## src/rtl/seg_pkg.sv

```systemverilog
// Shared types and constants for the 7-segment scan arbiter.
// Segment vectors are active-low, ordered {a,b,c,d,e,f,g} with g in bit 0.
package seg_pkg;

  typedef enum logic [1:0] {
    ST_IDLE = 2'd0,
    ST_OWN0 = 2'd1,
    ST_OWN1 = 2'd2
  } state_t;

  localparam logic [3:0] CODE_DASH  = 4'hA;
  localparam logic [3:0] CODE_BLANK = 4'hF;

  localparam logic [6:0] SEG_BLANK = 7'h7F;
  // Only segment g lit.
  localparam logic [6:0] SEG_DASH  = 7'h7E;

endpackage

```

## src/rtl/seg7_decode.sv

```systemverilog
// Combinational digit-code to active-low segment decoder.
// 0-9 are glyphs, A-E render as a dash, F is blank.
module seg7_decode
  import seg_pkg::*;
(
  input  logic [3:0] code,
  output logic [6:0] seg_n
);

  always_comb begin
    seg_n = SEG_BLANK;
    case (code)
      4'h0: seg_n = 7'b0000001;
      4'h1: seg_n = 7'b1001111;
      4'h2: seg_n = 7'b0010010;
      4'h3: seg_n = 7'b0000110;
      4'h4: seg_n = 7'b1001100;
      4'h5: seg_n = 7'b0100100;
      4'h6: seg_n = 7'b0100000;
      4'h7: seg_n = 7'b0001111;
      4'h8: seg_n = 7'b0000000;
      4'h9: seg_n = 7'b0000100;
      default: begin
        if (code >= CODE_DASH && code < CODE_BLANK) seg_n = SEG_DASH;
        else seg_n = SEG_BLANK;
      end
    endcase
  end

endmodule

```

## src/rtl/seg_scan_arbiter.sv

```systemverilog
// Two-requester arbiter for an 8-digit common-anode display: owns the scan
// timing, grants one requester, and snapshots its digit word once per frame.
module seg_scan_arbiter
  import seg_pkg::*;
#(
  parameter int SCAN_TICKS  = 200_000,
  parameter int HOLD_FRAMES = 63
) (
  input  logic        clk,
  input  logic        rst,
  input  logic [1:0]  req,
  input  logic [31:0] dig0,
  input  logic [31:0] dig1,
  output logic [1:0]  gnt,
  output logic [7:0]  led_en,
  output logic        led_ca,
  output logic        led_cb,
  output logic        led_cc,
  output logic        led_cd,
  output logic        led_ce,
  output logic        led_cf,
  output logic        led_cg,
  output logic        led_dp
);

  localparam int CNT_W = (SCAN_TICKS > 2) ? $clog2(SCAN_TICKS) : 1;
  localparam logic [CNT_W-1:0] CNT_LAST = CNT_W'(SCAN_TICKS - 1);
  localparam logic [8:0] HOLD_MIN = 9'(HOLD_FRAMES);

  state_t            state_q, state_d;
  logic              rr_q, rr_d;
  logic [CNT_W-1:0]  cnt_q, cnt_d;
  logic [2:0]        pos_q, pos_d;
  logic [7:0]        hold_q, hold_d;
  logic [31:0]       snap_q, snap_d;
  logic [1:0]        gnt_q, gnt_d;
  logic [7:0]        led_en_q, led_en_d;
  logic [6:0]        seg_q, seg_d;

  logic              owner, other, win, hand, go_idle;
  logic              tick_end, frame_end;
  logic [8:0]        hold_inc;
  logic [3:0]        digits [8];
  logic [6:0]        dec_seg;

  genvar gi;
  generate
    for (gi = 0; gi < 8; gi++) begin : g_digit
      assign digits[gi] = snap_q[4*gi +: 4];
    end
  endgenerate

  seg7_decode u_dec (
    .code  (digits[pos_q]),
    .seg_n (dec_seg)
  );

  always_comb begin
    state_d  = state_q;
    rr_d     = rr_q;
    cnt_d    = cnt_q;
    pos_d    = pos_q;
    hold_d   = hold_q;
    snap_d   = snap_q;
    win      = 1'b0;
    hand     = 1'b0;
    go_idle  = 1'b0;
    owner    = (state_q == ST_OWN1);
    other    = ~owner;
    tick_end = (state_q != ST_IDLE) && (cnt_q == CNT_LAST);
    frame_end = tick_end && (pos_q == 3'd7);
    hold_inc = {1'b0, hold_q} + 9'd1;

    case (state_q)
      ST_IDLE: begin
        cnt_d  = '0;
        pos_d  = '0;
        hold_d = '0;
        if (req != 2'b00) begin
          win     = req[rr_q] ? rr_q : ~req[0];
          state_d = win ? ST_OWN1 : ST_OWN0;
          rr_d    = ~win;
          snap_d  = win ? dig1 : dig0;
        end
      end
      default: begin
        cnt_d = tick_end ? '0 : cnt_q + CNT_W'(1);
        if (tick_end) pos_d = pos_q + 3'd1;
        if (frame_end) begin
          snap_d = owner ? dig1 : dig0;
          hold_d = hold_inc[8] ? 8'hFF : hold_inc[7:0];
        end
        // Release beats preemption; the first branch failing implies req[owner].
        if (tick_end && !req[owner]) begin
          if (req[other]) hand = 1'b1;
          else            go_idle = 1'b1;
        end else if (frame_end && req[other] && hold_inc >= HOLD_MIN) begin
          hand = 1'b1;
        end
        if (hand || go_idle) begin
          cnt_d   = '0;
          pos_d   = '0;
          hold_d  = '0;
          state_d = go_idle ? ST_IDLE : (other ? ST_OWN1 : ST_OWN0);
        end
        if (hand) snap_d = other ? dig1 : dig0;
      end
    endcase

    gnt_d    = {state_d == ST_OWN1, state_d == ST_OWN0};
    led_en_d = (state_q == ST_IDLE) ? 8'hFF : ~(8'b1 << pos_q);
    seg_d    = (state_q == ST_IDLE) ? SEG_BLANK : dec_seg;
  end

  always_ff @(posedge clk) begin
    if (rst) begin
      state_q  <= ST_IDLE;
      rr_q     <= 1'b0;
      cnt_q    <= '0;
      pos_q    <= '0;
      hold_q   <= '0;
      snap_q   <= 32'hFFFF_FFFF;
      gnt_q    <= 2'b00;
      led_en_q <= 8'hFF;
      seg_q    <= SEG_BLANK;
    end else begin
      state_q  <= state_d;
      rr_q     <= rr_d;
      cnt_q    <= cnt_d;
      pos_q    <= pos_d;
      hold_q   <= hold_d;
      snap_q   <= snap_d;
      gnt_q    <= gnt_d;
      led_en_q <= led_en_d;
      seg_q    <= seg_d;
    end
  end

  assign gnt    = gnt_q;
  assign led_en = led_en_q;
  assign {led_ca, led_cb, led_cc, led_cd, led_ce, led_cf, led_cg} = seg_q;
  assign led_dp = 1'b1;

endmodule

```

## config.mk

```make
export PLATFORM = asap7
export DESIGN_NAME = seg_scan_arbiter
export DESIGN_NICKNAME = d
export VERILOG_FILES = /design/src/rtl/seg_pkg.sv /design/src/rtl/seg7_decode.sv /design/src/rtl/seg_scan_arbiter.sv
export SDC_FILE = /design/constraint.sdc
export NUM_CORES = 1
export LEC_CHECK = 0
export BUFFER_PORTS_ARGS = -buffer_cell BUFx2_ASAP7_75t_R
export CAP_MARGIN = 10
export CORE_UTILIZATION = 30
export CORNER = TC
export CTS_CLUSTER_DIAMETER = 25
export DETAILED_ROUTE_END_ITERATION = 8
export GPL_ROUTABILITY_DRIVEN = 0
export HOLD_SLACK_MARGIN = 15.0
export PLACE_DENSITY_LB_ADDON = 0.05
export SLEW_MARGIN = 20
export SYNTH_ARGS = -nofsm -noshare
export SYNTH_HDL_FRONTEND = slang
export SYNTH_SLANG_ARGS = --single-unit
```

## constraint.sdc

```tcl
# times in ps, capacitances in fF
create_clock -name clk -period 390 [get_ports clk]
set_clock_uncertainty 20 [all_clocks]
set_input_delay 19.5 -clock clk [delete_from_list [all_inputs] [get_ports clk]]
set_output_delay 19.5 -clock clk [all_outputs]
set_load 0.5 [all_outputs]
```

==> flow_summary.ini, run 1 <==
[status]
status = finished with violations
violations = negative setup slack

[critical_path]
worstReg2RegStart = cnt_q[3]
end_kind = register
critPathMaxFanout = 17
required_ps = 434
regToRegSetupSlack_ps = -8
path_class = register to register
cpMaxStageDelayCell = OR4x2
r2r_end = snap_q[5]
worstRegToRegCells = 8
critPathArrivalTime_ps = 442
critPathLaunchType = register
cpPeakStageDelay_ps = 65
cp_cell_sequence = OR5x1 -> OR2x6 -> OR4x1 -> OR4x2 -> AND3x2 -> BUFx6f -> AO221x1 -> OA22x2

[route]
drt-initial-drc-count = 165
wl_per_cell_um = 2.29
num_vias = 7545
drc_errors = 0
drtAntennaViolNets = 0
drtPass1Iterations = 4
vias_per_cell = 6.91
wl_mm = 2.50

[yosys]
yosysUniqueCellTypes = 35
ys_seq_elements = 81
synth_fp_nets = 766
synth-warning-count = 1
syn_inst = 698
synth_flop_cell = DFFHQNx1
yosysSeqAreaShare = 0.285
async_flop_share = 0
syn_area_um2 = 82.9
syn_avg_cell_area_um2 = 0.119

[power]
p_per_area_mw_per_mm2 = 6380
peakVddDrop_v = 0.00259
power_leakage_nw = 104

[sta]
fin_crit_ps = 398
hold_viol_final = 0
rsz0062_at_grt = true
slew_viol_final = 0
finalSetupViolations = 35
finalSetupTns_ps = -192
post-route-period-util = 1.02
fmax_ghz = 2.51
tightestPinTransition_ps = 146
relSlewSlack = 0.543
worst_slack_ps = -8.44

[cts]
clkTransAtPathRegs_ps = 29
clk_path_buf_depth = 2
clk_latency_ps = 67
h-tree-depth = 3
cts_tree = built
numCtsBuffers = 9
clock_sinks = 81
clockRootBuffer = BUFx4

[floorplan]
dieArea_um2 = 347
rows = 61
die_w_um = 18.6
io_pins = 86
coreArea_um2 = 273
initial_utilization = 0.304
die_h_um = 18.6

[layout]
fill_cells = 1384
fin_area_um2 = 109
nets = 1033
syn_to_final_growth_pct = 31.8
mostFrequentLayoutCells = 244 x BUFx2, 104 x NAND2x1, 81 x DFFHQNx1, 72 x AO21x1, 64 x INVx1
n_antenna_cell = 0
layout_commonest_cell = BUFx2
drive_gt1_frac = 0.473

[hold_path]
whs_endpoint = snap_q[4]
hp-class = input port to register
whs_path_depth = 5
worstHoldStart = dig0[4]

[placement]
dp_hpwl_mm = 1.62
portBuffers = 84
dpl_cell_area_um2 = 93.2

[global_route]
grt_usage = 0.0869
grt_pass1_wl_mm = 3.79
grt_max_degree = 35
grt-ovfl-total = 0
grt_pass1_vias = 7437

[job]
max_cap_violations = 0
## state kept, by name (all words and copies together), names as in the netlist
signal / cells
led_en: 8
rr_q: 1
gnt: 2
pos_q: 3
hold_q: 8
seg_q: 7
cnt_q: 18
snap_q: 32
state_q: 2
## power breakdown
part / total (W) / switching, W / internal (W)
Clock: 0.000192 / 0.000102 / 0.0000902
Combinational: 0.000224 / 0.000111 / 0.000113
Sequential: 0.000282 / 0.00000920 / 0.000273
## worst max path at each step
stage	startpoint	to	slack, ps
2_1_floorplan	cnt_q[0]	gnt[1]	-31
3_3_place_gp	cnt_q[4]	snap_q[19]	-15
3_5_place_dp	cnt_q[3]	snap_q[0]	-21
4_1_cts	cnt_q[2]	snap_q[0]	-4
5_1_grt	cnt_q[3]	snap_q[5]	-16
6_report	cnt_q[3]	snap_q[5]	-8
## cell usage after synthesis (3+ instances only)
cell,number,area share
INVx1,65,0.034
OAI21x1,8,0.011
AO21x1,73,0.077
BUFx2,43,0.038
OA211x2,18,0.025
AND2x2,45,0.047
NAND2x1,105,0.11
AOI22x1,32,0.056
OR3x1,22,0.023
NOR2x1,3,0.0032
OA21x2,6,0.0074
OR5x1,4,0.0056
BUFx3,8,0.0084
BUFx12f,4,0.013
OA22x2,32,0.056
DFFHQNx1,81,0.28
AO221x1,36,0.063
OR4x1,16,0.020
AND3x1,64,0.067
OR2x2,13,0.014
XOR2x2,3,0.0058
## area by class of cell
class / instances / area (um^2) / area share
clock inverter: 4 / 0.685 / 0.00627
clock buffer: 12 / 1.68 / 0.0153
tap: 122 / 3.56 / 0.0325
tie: 1 / 0.0437 / 0.000400
timing repair buffer: 313 / 25.3 / 0.232
inverter: 65 / 2.86 / 0.0261
multi-input combinational: 494 / 51.6 / 0.472
sequential: 81 / 23.6 / 0.216
## stage by stage
step	utilization	std cells	power (W)	setup WS, ps	hold WS (ps)
finish	0.400	1092	0.000698	-8.44	18.3
global route	0.400	1092	0.000720	-15.9	15.6
CTS	0.397	1085	0.000700	-3.94	15.0
detailed placement	0.341	905	0.000484	-20.7	26.8
global placement	0.341	905	0.000483	-15.4	25.5
floorplan	-	698	0.000436	-30.8	-5.00
## critical path, delay by kind of cell (launching register included)
| kind | cells | cell delay, ps |
|---|---|---|
| AND/OR/NAND/NOR | 5 | 227 |
| AO/OA/AOI/OAI | 2 | 61 |
| flip-flops | 1 | 57 |
| buffers and inverters | 1 | 24 |
## timing repair
action / 4_1_cts / 5_1_grt
gates cloned: 1 / 2
hold endpoints to repair: 39 / 0
pin swaps: 6 / 6
hold buffers: 160 / 0
setup buffers: 3 / 5
setup endpoints to repair: 37 / 46
gates resized for setup: 14 / 8
## logic make-up (layout without fill, tap and decap cells)
| logic type | Yosys count | count (layout) | share of synthesized area |
|---|---|---|---|
| other | 1 | 1 | 0.000527 |
| DFF | 81 | 81 | 0.285 |
| xor gates and xnor gates | 5 | 5 | 0.00967 |
| AOI/OAI and AO/OA | 210 | 210 | 0.306 |
| and+or+nand+nor | 279 | 279 | 0.302 |
| buffers and inverters | 122 | 394 | 0.0967 |
## layer usage
metal | share of wire | vias up | track usage | wire, um
M1 | - | 3014 | - | -
M2 | 0.41 | 4099 | 0.195 | 1030
M3 | 0.50 | 371 | 0.189 | 1250
M4 | 0.063 | 59 | 0.0177 | 157
M5 | 0.022 | 2 | 0.0183 | 55
M6 | 0.00080 | 0 | 0 | 2
M7 | 0 | - | 0 | 0
(Power assumes the default switching activity.)
==> run 2: changes to the inputs <==
==> constraint.sdc (replaced) <==
# times in ps, capacitances in fF
create_clock -name clk -period 390 [get_ports clk]
set_clock_uncertainty 20 [all_clocks]
set_input_delay 78 -clock clk [delete_from_list [all_inputs] [get_ports clk]]
set_output_delay 78 -clock clk [all_outputs]
set_load 0.5 [all_outputs]
==> flow_summary.ini, run 2 (synthesis gave the netlist of run 1 again) <==
[layout]
mostFrequentLayoutCells = 105 x NAND2x1, 86 x BUFx2, 81 x DFFHQNx1, 72 x AO21x1
nets = 881
drive_gt1_frac = 0.372
syn_to_final_growth_pct = 17.5
largest_register_ffs = 32
regMostFlops = snap_q
n_antenna_cell = 0
reg_top3 = snap_q (32), cnt_q (18)
layout_commonest_cell = NAND2x1
final_util = 0.357
final_cells = 940

[job]
max_cap_violations = 0

[critical_path]
cpMaxStageDelayCell = OR4x2
critPathArrivalTime_ps = 444
cp_cell_sequence = OR5x1 -> OR2x6 -> OR4x1 -> OR4x2 -> AO21x2 -> BUFx6f -> AO21x1 -> OA22x2
critPathLaunchType = register
critPathMaxFanout = 15
end_kind = register
path_class = register to register
cpPeakStageDelay_ps = 63
required_ps = 433

[global_route]
grt_usage = 0.0809
grt_max_degree = 34
grt_pass1_vias = 6469
grt_pass1_wl_mm = 3.47
grt-ovfl-total = 0

[placement]
portBuffers = 84
dp_cells = 910
dp_hpwl_mm = 1.64

[route]
drtAntennaViolNets = 0
drc_errors = 0
vias_per_cell = 7.46
wl_mm = 2.40
wl_m4_um = 163
wl_m2_um = 988
drtPass1Iterations = 4
m3WireLength_mm = 1.18
wl_per_cell_um = 2.56
num_vias = 7017
drt-initial-drc-count = 134

[power]
p_per_area_mw_per_mm2 = 6630
peakVddDrop_v = 0.00277
power_leakage_nw = 91.2

[floorplan]
initial_utilization = 0.304
die_w_um = 18.6
die_h_um = 18.6
coreArea_um2 = 273
io_pins = 86
rows = 61
dieArea_um2 = 347

[cts]
clkTransAtPathRegs_ps = 30
cts_tree = built
h-tree-depth = 3
clk_latency_ps = 69
clk_path_buf_depth = 2
clock_sinks = 81
clockRootBuffer = BUFx4
numCtsBuffers = 9

[sta]
rsz0062_at_grt = true
hold_viol_final = 0
finalSetupViolations = 34
worst_slack_ps = -10.4
relSlewSlack = 0.553
fmax_ghz = 2.50
tightestPinTransition_ps = 143
fin_crit_ps = 400
post-route-period-util = 1.03
slew_viol_final = 0
finalSetupTns_ps = -265

[status]
violations = negative setup slack
status = finished with violations

[hold_path]
hp-class = input port to register
==> run 2: changes by cell type in the layout (fill, tap and decap cells not counted) <==
cell | previous run | this run
BUFx24 | 1 | 0
AND3x2 | 3 | 2
NAND2x1 | 104 | 105
BUFx2 | 244 | 86
AND2x4 | 1 | 0
NAND2x2 | 1 | 0
BUFx10 | 2 | 1
BUFx3 | 50 | 58
AND3x1 | 63 | 64
OR4x1 | 15 | 16
BUFx12f | 3 | 1
INVx5 | 1 | 2
AND2x2 | 44 | 45
==> run 2: path summary, 6_finish.rpt <==
| kind | startpoint | endpoint | slack (ps) | cells past startpoint |
|---|---|---|---|---|
| hold reg to reg | snap_q[29] | snap_q[29] | 48 | 2 |
| setup reg to reg | cnt_q[3] | snap_q[24] | -10 | 8 |
| hold / removal | rst | state_q[1] | 28 | 3 |
| setup / recovery | cnt_q[3] | snap_q[24] | -10 | 8 |
==> run 2: power by group <==
group / internal, W / total, W / switching [W] / leakage (nW)
Combinational: 0.0000919 / 0.000196 / 0.000104 / 71.3
Clock: 0.0000643 / 0.000168 / 0.000104 / 2.19
Sequential: 0.000273 / 0.000282 / 0.00000929 / 17.8
Total: 0.000429 / 0.000646 / 0.000217 / 91.2
==> run 2: final cells by class <==
type | count | area (um^2)
fillers | 1339 | 176
multi-input cells | 495 | 51.5
flip-flops and latches | 81 | 23.6
repair buffers | 160 | 13.8
well taps | 122 | 3.56
inverters | 65 | 2.86
clock buffers | 11 | 1.20
clock inverters | 5 | 0.787
tie cells | 1 | 0.0437
==> run 2: metrics by stage <==
| step | power, W | worst slack, ps | area, um^2 | hold WS [ps] |
|---|---|---|---|---|
| after global placement | 0.000485 | -16.0 | 93.8 | 47.7 |
| after floorplan | 0.000436 | -30.8 | 82.9 | 43.4 |
| after global routing | 0.000666 | -20.1 | 97.4 | 24.3 |
| after detailed placement | 0.000486 | -19.7 | 93.8 | 48.0 |
| final | 0.000646 | -10.4 | 97.4 | 27.7 |
| after CTS | 0.000646 | -4.52 | 96.4 | 22.8 |
==> run 2: critical path: cells and delay by family, from the launching register on <==
family / cells / cell delay [ps]
DFF: 1 / 58
AOI/OAI and AO/OA: 3 / 91
and+or+nand+nor: 4 / 195
buffers and inverters: 1 / 28
==> run 2: per-layer routing <==
metal | GRT usage | part of all wire | vias to the layer above
M6 | 0 | 0 | 0
M2 | 0.185 | 0.41 | 3853
M4 | 0.0181 | 0.068 | 69
M3 | 0.168 | 0.49 | 382
M5 | 0.0226 | 0.031 | 0
M1 | - | - | 2713
M7 | 0 | 0 | -
==> run 2: what timing repair did <==
action                                  4_1_cts  5_1_grt
gates resized for setup                       4        4
setup buffers                                 4        6
endpoints found under the setup margin       36       39
endpoints found under the hold margin         2        0
cloned                                        0        3
pin swaps                                     7        8
hold buffers                                  1        0
==> run 3: changes to the inputs <==
- CORE_UTILIZATION: 30 -> 29
- HOLD_SLACK_MARGIN: 15.0 -> 6.0
==> flow_summary.ini, run 3 (synthesis gave the netlist of run 1 again) <==
[power]
p_per_area_mw_per_mm2 = 6830
peakVddDrop_v = 0.00170
p_total_w = 0.000653
power_leakage_nw = 87.7

[layout]
largest_register_ffs = 32
syn_to_final_growth_pct = 15.3
drive_gt1_frac = 0.358
fill_cells = 1411
mostFrequentLayoutCells = 105 x NAND2x1, 85 x BUFx2, 81 x DFFHQNx1, 72 x AO21x1
nets = 865
reg_top3 = snap_q (32), cnt_q (18)
layout_commonest_cell = NAND2x1
regMostFlops = snap_q
seqCellArea_um2 = 23.6
n_antenna_cell = 0
final_util = 0.339
multiInputGateArea_um2 = 51.4

[hold_path]
hp-class = input port to register

[cts]
numCtsBuffers = 9
hold_buffers = 0
clock_sinks = 81
h-tree-depth = 3
clk_latency_ps = 68
clk_path_buf_depth = 2
clkTransAtPathRegs_ps = 29
cts_tree = built
clockRootBuffer = BUFx4

[critical_path]
cpPeakStageDelay_ps = 57
crit_top_cell = OR4x1
critPathLaunchType = register
end_kind = register
required_ps = 434
cpMaxStageDelayCell = DFFHQNx1
path_class = register to register
critPathArrivalTime_ps = 438
cp_cell_sequence = OR5x1 -> OR2x6 -> OR4x1 -> OR4x1 -> BUFx6f -> AO21x2 -> BUFx10 -> AO21x1 -> OA22x2
critPathMaxFanout = 16

[sta]
fmax_ghz = 2.54
slew_viol_final = 0
relSlewSlack = 0.507
post-route-period-util = 1.01
tightestPinTransition_ps = 158
hold_viol_final = 0
finalSetupViolations = 30
rsz0062_at_grt = true
fin_crit_ps = 394
hold_ws_ps = 11.6
worst_slack_ps = -4.20

[global_route]
gr-usage-m3 = 0.158
grt_pass1_vias = 6404
grt_usage = 0.0774
grt_pass1_wl_mm = 3.45
m2_usage = 0.181
grt-busiest-layer = M2
grt-ovfl-total = 0
grt_max_degree = 35
globalRoutem4Util = 0.0176

[floorplan]
rows = 62
io_pins = 86
die_h_um = 18.9
coreArea_um2 = 282
die_w_um = 18.9
dieArea_um2 = 358
initial_utilization = 0.294

[route]
num_vias = 6882
wl_per_cell_um = 2.52
drtPass1Iterations = 4
vias_per_cell = 7.43
wl_mm = 2.33
drtAntennaViolNets = 0
drt-initial-drc-count = 147
drc_errors = 0

[placement]
pre_cts_ws_ps = -19.0
portBuffers = 84
dp_hpwl_mm = 1.61

[status]
violations = negative setup slack
status = finished with violations

[job]
max_cap_violations = 0
-- run 3: path summary, 6_finish.rpt --
check                           startpoint  slack [ps]  cells after the start          to
worst max-delay path              cnt_q[4]          -4                      9  snap_q[17]
worst min-delay path                   rst          12                      2  state_q[1]
worst max register to register    cnt_q[4]          -4                      9  snap_q[17]
worst min register to register  snap_q[11]          48                      2  snap_q[11]
-- run 3: per-layer routing --
layer,part of all wire,wire (um),vias to the layer above
M5,0.027,64,0
M6,0,0,0
M2,0.43,1010,3814
M4,0.058,136,57
M3,0.48,1120,329
M7,0,0,-
M1,-,-,2682
-- run 3: cell type report --
| cell class | count | area share |
|---|---|---|
| Clock buffer | 12 | 0.0162 |
| Clock inverter | 4 | 0.00412 |
| Inverter | 65 | 0.0299 |
| Multi-Input combinational cell | 495 | 0.537 |
| Sequential cell | 81 | 0.247 |
| Tap cell | 124 | 0.0378 |
| Tie cell | 1 | 0.000457 |
| Timing Repair Buffer | 144 | 0.127 |
-- run 3: through the flow --
step                      area, um^2  cells  TNS [ps]
after CTS                       95.6    925     -53.6
after detailed placement        93.2    906      -575
after global routing            95.7    926      -352
after floorplan                 82.9    698     -1078
final                           95.7    926     -59.4
after global placement          93.2    906      -431
-- run 3: worst max-delay path: cells and delay by family, from the launching register on --
| family | cells | cell delay (ps) |
|---|---|---|
| buffers and inverters | 2 | 53 |
| and+or+nand+nor | 4 | 171 |
| DFF | 1 | 57 |
| AOI/OAI and AO/OA | 3 | 83 |
-- run 3: repair_timing --
item | 4_1_cts | 5_1_grt
pin swaps | 3 | 0
gates resized for setup | 6 | 0
setup buffers | 1 | 1
gates cloned | 2 | 0
setup endpoints to repair | 37 | 36
-- run 3: where the power goes --
group          internal, W  switching (W)  total, W
Combinational    0.0000904       0.000102  0.000193
Clock            0.0000804      0.0000976  0.000178
Sequential        0.000273     0.00000928  0.000282
Total             0.000444       0.000209  0.000653
